==> config.mk <==
export PLATFORM = asap7
export DESIGN_NAME = alu_wb_stage
export DESIGN_NICKNAME = d
export VERILOG_FILES = /design/src/rtl/alu_wb_stage.sv
export SDC_FILE = /design/constraint.sdc
export NUM_CORES = 1
export LEC_CHECK = 0
export BUFFER_PORTS_ARGS = -buffer_cell BUFx2_ASAP7_75t_R
export CAP_MARGIN = 10
export CORE_ASPECT_RATIO = 0.75
export CORE_MARGIN = 1
export CORE_UTILIZATION = 55
export CORNER = WC
export DETAILED_ROUTE_END_ITERATION = 10
export PLACE_DENSITY = 0.81
export SKIP_LAST_GASP = 1
export SYNTH_ARGS = -nofsm -noshare
export SYNTH_HDL_FRONTEND = slang
export SYNTH_SLANG_ARGS = --single-unit
==> constraint.sdc <==
# times in ps, capacitances in fF
create_clock -name i_clk -period 540 [get_ports i_clk]
set_clock_uncertainty 15 [all_clocks]
set_input_delay 27 -clock i_clk [delete_from_list [all_inputs] [get_ports i_clk]]
set_output_delay 27 -clock i_clk [all_outputs]
set_load 2 [all_outputs]
==> src/rtl/alu_wb_stage.sv <==
// ---------------------------------------------------------------------------
// alu_wb_stage
//
// Writeback stage behind the ALU. Ops pass through a two-entry skid buffer
// (main, skid). The ALU flag register is written when an op is accepted, so
// the next ALU op sees the new carry even while its predecessor is stalled.
//
// Ports
//   i_clk, i_rst         clock; synchronous active-high reset
//   in_valid/in_ready    upstream handshake. in_ready = !skid_valid, which
//                        comes from registered state only
//   in_result[15:0]      ALU result
//   in_flags[7:0]        ALU flags (only [4:0] are architectural)
//   in_rd[2:0]           destination register
//   in_wr_en             register write request
//   in_flag_en           flag update request
//   out_valid/out_ready  downstream handshake (out_valid = main_valid)
//   out_result, out_rd,  retiring op, held stable while stalled
//   out_wr_en
//   flags_q[7:0]         architectural flags, bits [7:5] tied to 0
//   carry_q              flags_q[1], fed back to the ALU carry input
//   sys_flag_we,         flag restore; wins over an accept-time update
//   sys_flag_data[7:0]
//   i_flush              drops both buffered ops and any same-cycle accept
//   retire_cnt[15:0]     retired-op counter, wraps at 2^16
// ---------------------------------------------------------------------------
module alu_wb_stage (
    input  logic        i_clk,
    input  logic        i_rst,
    input  logic        in_valid,
    output logic        in_ready,
    input  logic [15:0] in_result,
    input  logic [7:0]  in_flags,
    input  logic [2:0]  in_rd,
    input  logic        in_wr_en,
    input  logic        in_flag_en,
    output logic        out_valid,
    input  logic        out_ready,
    output logic [15:0] out_result,
    output logic [2:0]  out_rd,
    output logic        out_wr_en,
    output logic [7:0]  flags_q,
    output logic        carry_q,
    input  logic        sys_flag_we,
    input  logic [7:0]  sys_flag_data,
    input  logic        i_flush,
    output logic [15:0] retire_cnt
);

    logic        main_valid;
    logic [15:0] main_result;
    logic [2:0]  main_rd;
    logic        main_wr_en;

    logic        skid_valid;
    logic [15:0] skid_result;
    logic [2:0]  skid_rd;
    logic        skid_wr_en;

    // Only five flag bits exist; the upper three are constant zero.
    logic [4:0]  flag_bits;
    logic [15:0] retire_cnt_r;

    logic        accept;
    logic        retire;

    // Upper flag bits are architecturally absent and deliberately ignored.
    logic        unused_flag_bits;
    assign unused_flag_bits = ^{in_flags[7:5], sys_flag_data[7:5]};

    assign in_ready   = ~skid_valid;
    assign accept     = in_valid & in_ready;
    assign retire     = main_valid & out_ready;

    assign out_valid  = main_valid;
    assign out_result = main_result;
    assign out_rd     = main_rd;
    assign out_wr_en  = main_wr_en;

    assign flags_q    = {3'b000, flag_bits};
    assign carry_q    = flag_bits[1];
    assign retire_cnt = retire_cnt_r;

    always_ff @(posedge i_clk) begin
        if (i_rst) begin
            main_valid   <= 1'b0;
            main_result  <= 16'h0000;
            main_rd      <= 3'd0;
            main_wr_en   <= 1'b0;
            skid_valid   <= 1'b0;
            skid_result  <= 16'h0000;
            skid_rd      <= 3'd0;
            skid_wr_en   <= 1'b0;
            flag_bits    <= 5'd0;
            retire_cnt_r <= 16'h0000;
        end else begin
            // A flushed accept never happened, so its flag update is dropped.
            if (sys_flag_we) begin
                flag_bits <= sys_flag_data[4:0];
            end else if (accept && in_flag_en && !i_flush) begin
                flag_bits <= in_flags[4:0];
            end

            if (retire && !i_flush) begin
                retire_cnt_r <= retire_cnt_r + 16'd1;
            end

            if (i_flush) begin
                main_valid <= 1'b0;
                skid_valid <= 1'b0;
            end else if (retire && skid_valid) begin
                // Skid moves up; a new accept (if any) refills skid.
                main_result <= skid_result;
                main_rd     <= skid_rd;
                main_wr_en  <= skid_wr_en;
                skid_valid  <= accept;
                if (accept) begin
                    skid_result <= in_result;
                    skid_rd     <= in_rd;
                    skid_wr_en  <= in_wr_en;
                end
            end else if (main_valid && !retire) begin
                // Main is stalled: an accept lands in skid.
                if (accept) begin
                    skid_valid  <= 1'b1;
                    skid_result <= in_result;
                    skid_rd     <= in_rd;
                    skid_wr_en  <= in_wr_en;
                end
            end else begin
                // Main empty, or main retiring with skid empty.
                main_valid <= accept;
                if (accept) begin
                    main_result <= in_result;
                    main_rd     <= in_rd;
                    main_wr_en  <= in_wr_en;
                end
            end
        end
    end

endmodule
After elaboration in Yosys (flattened, before gate mapping):

Index checks and enable logic that the tools add are counted.
Widths: inputs -> output; s select.

* $add $sub $neg: 1
* reduce and logical (&&, ||, !) cells: 15
* bitwise operators: 6
* eq/ne operators: 1
* mux-type cells: 23

Operator list (count)
* $mux 16: 6
* $mux 3: 6
* $add 16x1->16 const B: 1
* $mux 5: 2
* $mux 1: 9
* $reduce_and 2->1: 3
* $reduce_bool 2->1: 3
* $logic_and 1x1->1: 5
* $not 1->1: 4
* $reduce_and 3->1: 1
* $and 1x1->1: 2
* $logic_not 1->1: 2
* $ne 2x2->1 const B: 1
* $reduce_or 2->1: 1

* register bits: 63
* bits of input ports: 43
* output and inout bits: 47

Logic depth before layout (Yosys ltp):

Gate-level depths: netlist (run 1).

* depth after elaboration: 6
* depth in mapped cells: 7

Worst setup path before layout (run 1):

OpenSTA, ideal clock, no wires.

* path kind: register to register
* start: register skid_valid
* end: register skid_result[15]
* period minus slack after synthesis: 398.4 ps
* library setup time: 27.6 ps
* stages on the path, launching flop included: 8
* arrival: 355.9 ps
* path slack: 141.6 ps
* path buffers: 3
* cells stage by stage: DFFHQNx1 BUFx4f NAND2x2 OR4x1 BUFx6f NAND2x1 OA211x2 BUFx2

* cells in the longest elaborated chain, start to end: 5
* elaborated cells between the ends (all ways): 8
* those cells by class: mux (3); bitwise (2); reduce/logical (3)

RTL lines
* start: declaration: RTL line 55 `logic skid_valid;`
* start signal: assignment: RTL line 116 `skid_valid <= accept;`
* $not 1->1: RTL line 71 `assign in_ready = ~skid_valid;`
* $and 1x1->1: RTL line 72 `assign accept = in_valid & in_ready;`
* $mux 16 (2 in a row)
* $mux 16: RTL line 111 `end else if (retire && skid_valid) begin`
* end signal: assignment: RTL line 118 `skid_result <= in_result;`
* end signal: assignment: RTL line 126 `skid_result <= in_result;`
* end: declaration: RTL line 56 `logic [15:0] skid_result;`

Several ways; a longest one is shown, not always the timed one. The select of a mux whose other input is x is not followed.
A chain may end at the register's enable or synchronous reset.

Worst setup path in the final report (run 1):

* start: register skid_valid
* end: register main_result[12], in the netlist out_result[12]

* cells in the longest elaborated chain, start to end: 4
* elaborated cells between the ends (all ways): 7
* those cells by class: eq/ne (1); mux (1); bitwise (2); reduce/logical (3)

RTL lines
* $not 1->1: RTL line 71
* $and 1x1->1: RTL line 72
* $reduce_bool 2->1 (no line)
* $reduce_and 3->1 (no line)
* end signal: assignment: RTL line 113 `main_result <= skid_result;`
* end signal: assignment: RTL line 134 `main_result <= in_result;`
* end: declaration: RTL line 51 `logic [15:0] main_result;`

Several ways; a longest one is shown, not always the timed one.

==> results of run 1 <==
-- metal layers --
layer | vias to the layer above | wire length (um) | GRT usage, %
M1 | 1541 | - | -
M2 | 2003 | 376 | 20.14
M3 | 221 | 483 | 18.84
M4 | 54 | 97 | 3.774
M5 | 0 | 45 | 3.382
M6 | 0 | 0 | 0
M7 | - | 0 | 0
-- synth_stat cells (all sizes together), types with 4 or more instances --
master and instances:
AND2 9, AND3 13, AO21 11, AOI211 21, BUF 58, DFFHQN 63, INV 71, NAND2 27
OA21 43, OA211 25, OAI21 6, OR2 4, OR3 11, OR4 25, OR5 7
-- state kept, by name, summed over array words and instances (netlist names) --
signal / cells
skid_wr_en: 1
flag_bits: 5
out_valid: 1
skid_valid: 1
retire_cnt: 16
skid_rd: 3
out_result: 16
out_wr_en: 1
skid_result: 16
out_rd: 3
-- stage by stage --
| step | total power (W) | util, % | hold slack, ps | instances |
|---|---|---|---|---|
| final | 0.0002380 | 66.50 | 10.84 | 565 |
| after CTS | 0.0002383 | 66.50 | 8.735 | 565 |
| after global placement | 0.0001537 | 60.34 | 56.78 | 499 |
| after floorplan | 0.0001465 | - | 31.51 | 411 |
| after detailed placement | 0.0001539 | 60.34 | 57.79 | 499 |
| after global routing | 0.0002439 | 66.50 | 9.361 | 565 |
-- report_power, final --
group	total (W)	leakage, nW	internal (W)	switching (W)
clock network	0.0000833	31.0	0.0000453	0.0000379
logic	0.0000383	520	0.0000198	0.0000181
registers	0.000116	165	0.000114	0.00000256
total	0.000238	715	0.000179	0.0000586
-- worst reg2reg max path, delay by kind of cell (launching register included) --
| kind | cells | stage delay (ps) |
|---|---|---|
| AND/OR/NAND/NOR | 2 | 175 |
| AO/OA/AOI/OAI | 2 | 138 |
| flip-flops | 1 | 124 |
-- cell type report --
type | instances | area (sq um) | share of cell area (%)
multi-input combinational | 216 | 23.93 | 40.52
sequential | 63 | 18.37 | 31.11
timing repair buffer | 136 | 9.929 | 16.81
inverter | 71 | 3.120 | 5.284
clock buffer | 15 | 1.750 | 2.963
tap | 60 | 1.750 | 2.963
tie | 3 | 0.1312 | 0.2222
clock inverter | 1 | 0.07290 | 0.1235
-- worst min-delay path by stage --
| stage | start | endpoint | slack [ps] | cells past startpoint |
|---|---|---|---|---|
| floorplan | in_valid | out_valid | 32 | 2 |
| global placement | i_flush | out_valid | 57 | 2 |
| detailed placement | i_flush | out_valid | 58 | 2 |
| CTS | in_result[7] | out_result[7] | 9 | 5 |
| global route | in_result[11] | out_result[11] | 9 | 5 |
| finish | in_result[8] | out_result[8] | 11 | 5 |
-- cells by family after synthesis --
| logic type | count (synthesis) | synth area share [%] |
|---|---|---|
| simple gates | 103 | 19.75 |
| xor+xnor | 3 | 0.9599 |
| buf+inv | 129 | 15.53 |
| compound gates | 110 | 27.02 |
| other cells | 1 | 0.08726 |
| flops | 63 | 36.65 |
==> out/metrics.yaml, run 1 <==
worst_pin_slew_ps: 282.6
clockRootBuffer: "BUFx4"
layout_common_cells: "BUFx2, INVx1, DFFHQNx1, OA21x2, NAND2x1"
final_common_cell: "BUFx2"
dieArea_sq_um: 133.7
core.rowCount: 30
htreeDepth: 3
drv_cap: 0
synthDominantCellAreaShare_pct: 36.65
synth.area.top_cells: "DFFHQNx1, OA21x2, AOI211x1, BUFx2, INVx1"
power.density_nw_per_um2: 4030
critical_path_depth: 4
placed_cell_area_sq_um: 53.58
place.gp.congestion: 0.5589
wl_per_cell_um: 1.773
cts_num_sinks: 63
yosysTopAreaCell: "DFFHQNx1"
die_h_um: 10.27
hpwlAfterDp_um: 653.3
cp-start-kind: "flip-flop"
cp.buffers_inverters: 0
core-area_sq_um: 88.79
outcome: "completed"
fmax_mhz: 2144
hold_path_class: "primary input to flip-flop"
async_flop_share_pct: 0
grt_pass1_wl_um: 1663
vias_per_cell: 6.759
die_x_um: 13.02
r2r_cells: 4
grt_start_max_net_pins: 41
grt-ovfl-total: 0
area_growth_pct: 17.80
min_period_ps: 466.5
antenna_left: 0
crit_required_ps: 600
vias: 3819
worst_path_max_delay_cell: "NOR2x1"
fin_tns_setup_ps: 0
timing.rr.end: "out_result[12]"
startpoint: "skid_valid"
setup_ws_ps: 73.51
timing_hold_violations_final: 0
cts_buffer_depth: 2
portBuffers: 80
fin_crit_sh_pct: 86.39
drive_gt1_share_pct: 48.51
synth.distinct_cells: 31
cp-endpoint: "out_result[12]"
place_ws_ps: 82.05
vdd_drop_max_uv: 2118
cts_tree: "built"
cts_resized: 0
end_kind: "flip-flop"
critPathTopFamily: "simple AND/OR/NAND/NOR gates"
num_antenna_cells: 0
start_util_pct: 56.45
synth-seq-cells: 63
drt-initial-drc-count: 57
ctsHoldBuffers: 50
yosysWarnings: 1
numCtsBuffers: 9
path_class: "flip-flop to flip-flop"
nFillCells: 491
io_pins: 90
fin_area_sq_um: 59.05
cp.arrival_ps: 526
worstPathCellList: "NAND2x1 > OA21x2 > NOR2x1 > AOI211x1"
nets: 543
rsz0062_at_grt: "false"
drc: 0
syn-cell-area_sq_um: 50.13
post-cts-setup-buffers: 0
reg2reg_from: "skid_valid"
clock_latency_ps: 89
drtPass1Iterations: 4
slowest_delay_ps: 151
ys.flop_type: "DFFHQNx1"
path_clk_slew_ps: 33
synth_area_per_cell_sq_um: 0.1226
critPathMaxFanout: 21
p_leak_nw: 715.5
synthCells: 409
rrSetupSlack_ps: 74
grt_usage_pct: 9.455
setup_viol: 0
drt_wl_total_um: 1002
grt_pass1_vias: 3760
slew_violations: 0
yosysSeqAreaShare_pct: 36.65
worst_slew_margin_rel_pct: 11.70
Power figures use the tool's default switching activity.
==> run 2, diff against run 1 <==
- CTS_BUF_LIST: default -> BUFx4_ASAP7_75t_R BUFx8_ASAP7_75t_R BUFx16f_ASAP7_75t_R
- GPL_TIMING_DRIVEN: default -> 0
- SLEW_MARGIN: default -> 20
==> out/metrics.yaml, run 2 (synthesized netlist as in run 1, its figures left out) <==
antenna_left: 0  # unchanged
drive_gt1_share_pct: 50.85  # was 48.51%
r2r_cells: 4  # unchanged
numCtsBuffers: 9  # unchanged
wl_m3_um: 474  # was 483 um
portBuffers: 78  # was 80
seq_area_sq_um: 18.37  # unchanged
fin_crit_sh_pct: 76.61  # was 86.39%
drt-initial-drc-count: 70  # was 57
setup_viol: 0  # unchanged
worst_slew_margin_rel_pct: 67.73  # was 11.70%
whs_ps: 11.32  # was 10.84 ps
cts_tree: "built"  # unchanged
swShare_pct: 24.64  # was 24.61%
grt_usage_pct: 9.669  # was 9.455%
drv_cap: 0  # unchanged
p_leak_nw: 792.7  # was 715.5 nW
critPathMaxFanout: 6  # was 21
drt-m2-wl_um: 398  # was 376 um
path_class: "flip-flop to flip-flop"  # unchanged
clock_latency_ps: 90  # was 89 ps
timing_hold_violations_final: 0  # unchanged
grt_pass1_vias: 3698  # was 3760
reg2reg_from: "retire_cnt[2]"  # was skid_valid
die_x_um: 13.02  # unchanged
cp-start-kind: "flip-flop"  # unchanged
slew_violations: 0  # unchanged
pwr-share-clk_pct: 32.3  # was 35.0%
nFillCells: 479  # was 491
clockRootBuffer: "BUFx4"  # unchanged
area_growth_pct: 22.14  # was 17.80%
io_pins: 90  # unchanged
core.rowCount: 30  # unchanged
worst_pin_slew_ps: 103.3  # was 282.6 ps
cts_buffer_depth: 2  # unchanged
multi_input_area_sq_um: 23.93  # unchanged
crit_required_ps: 593  # was 600 ps
drc: 0  # unchanged
power.density_nw_per_um2: 3767  # was 4030 nW/um^2
fmax_mhz: 2417  # was 2144 MHz
min-delay-start: "in_result[10]"  # was in_result[8]
final_common_cell: "BUFx2"  # unchanged
rrSetupSlack_ps: 126  # was 74 ps
min_period_ps: 413.7  # was 466.5 ps
dieArea_sq_um: 133.7  # unchanged
placed_cell_area_sq_um: 57.65  # was 53.58 sq um
post-cts-setup-buffers: 0  # unchanged
end_kind: "flip-flop"  # unchanged
drt_wl_total_um: 1028  # was 1002 um
drtPass1Iterations: 4  # unchanged
cts_resized: 0  # unchanged
core-area_sq_um: 88.79  # unchanged
m4_length_um: 109  # was 97 um
nets: 571  # was 543
path_clk_slew_ps: 30  # was 33 ps
fin_area_sq_um: 61.22  # was 59.05 sq um
die_h_um: 10.27  # unchanged
hold-path-endpoint: "out_result[10]"  # was out_result[8]
start_util_pct: 56.45  # unchanged
timing.rr.end: "retire_cnt[15]"  # was out_result[12]
outcome: "completed"  # unchanged
top_layer_used: "M5"  # unchanged
share_comb_of_total_power_pct: 17.3  # was 16.1%
vias: 3889  # was 3819
grt-ovfl-total: 0  # unchanged
p_sw_w: 0.00005682  # was 0.00005856 W
grt_start_max_net_pins: 11  # was 41
place.gp.congestion: 0.5635  # was 0.5589
htreeDepth: 3  # unchanged
seqPwrFrac_pct: 50.4  # was 48.9%
hpwlAfterDp_um: 743  # was 653.3 um
grt_pass1_wl_um: 1669  # was 1663 um
fin_tns_setup_ps: 0  # unchanged
holdPathStages: 5  # unchanged
num_antenna_cells: 0  # unchanged
wl_per_cell_um: 1.739  # was 1.773 um
cts_num_sinks: 63  # unchanged
rsz0062_at_grt: "false"  # unchanged
cp.arrival_ps: 467  # was 526 ps
vdd_drop_max_uv: 3057  # was 2118 uV
vias_per_cell: 6.580  # was 6.759
hold_path_class: "primary input to flip-flop"  # unchanged
layout_common_cells: "BUFx2, INVx1, DFFHQNx1, OA21x2, NAND2x1"  # unchanged
internal-power_w: 0.0001730  # was 0.0001787 W
## run 2: cell count changes in the layout (fill, tap and decap cells not counted), sizes merged
cell  delta
BUF     +26
## run 2: how the worst max path moves through the flow
stage,startpoint,end,cells past startpoint
finish,retire_cnt[2],retire_cnt[15],4
global route,retire_cnt[2],retire_cnt[15],4
CTS,retire_cnt[2],retire_cnt[15],4
detailed placement,retire_cnt[2],retire_cnt[15],4
global placement,retire_cnt[2],retire_cnt[15],4
floorplan,skid_valid,skid_result[15],7
## run 2: power by group through the flow
stage	clock (W)	sequential [W]	combinational, W
global route	0.0000785	0.000116	0.0000420
finish	0.0000744	0.000116	0.0000400
global placement	0	0.000120	0.0000369
floorplan	0	0.000120	0.0000266
detailed placement	0	0.000120	0.0000372
CTS	0.0000748	0.000116	0.0000400
## run 2: through the flow
| step | setup slack [ps] | util (%) | std cells | total power [W] |
|---|---|---|---|---|
| 4_1_cts | 127.0 | 68.87 | 590 | 0.0002310 |
| 2_1_floorplan | 141.6 | - | 411 | 0.0001465 |
| 3_3_place_gp | 132.1 | 64.93 | 549 | 0.0001571 |
| 5_1_grt | 114.9 | 68.95 | 591 | 0.0002369 |
| 3_5_place_dp | 129.4 | 64.93 | 549 | 0.0001574 |
| 6_report | 126.3 | 68.95 | 591 | 0.0002306 |
## run 2: cell type report
type	count	share of cell area (%)
buffer	58	7.645
clock buffer	13	2.405
clock inverter	1	0.09526
inverter	71	5.073
multi-input combinational	216	39.08
sequential	63	30.01
tap	60	2.858
tie	3	0.2143
timing repair buffer	106	12.62
## run 2: worst max-delay path: stages (launching register included)
cell and delay (ps):
DFFHQNx1 114, OR4x1 67, OR5x1 97, OR5x1 84, OAI21x1 15
## run 2: repair_timing
item                                    4_1_cts  5_1_grt
endpoints found under the hold margin        38        1
endpoints found under the setup margin        0        0
hold buffers                                 27        1
## run 2: per-layer routing
metal / vias up / GRT usage (%)
M6: 0 / 0
M4: 59 / 4.680
M3: 232 / 17.55
M1: 1595 / -
M5: 0 / 3.473
M2: 2003 / 21.97
M7: - / 0
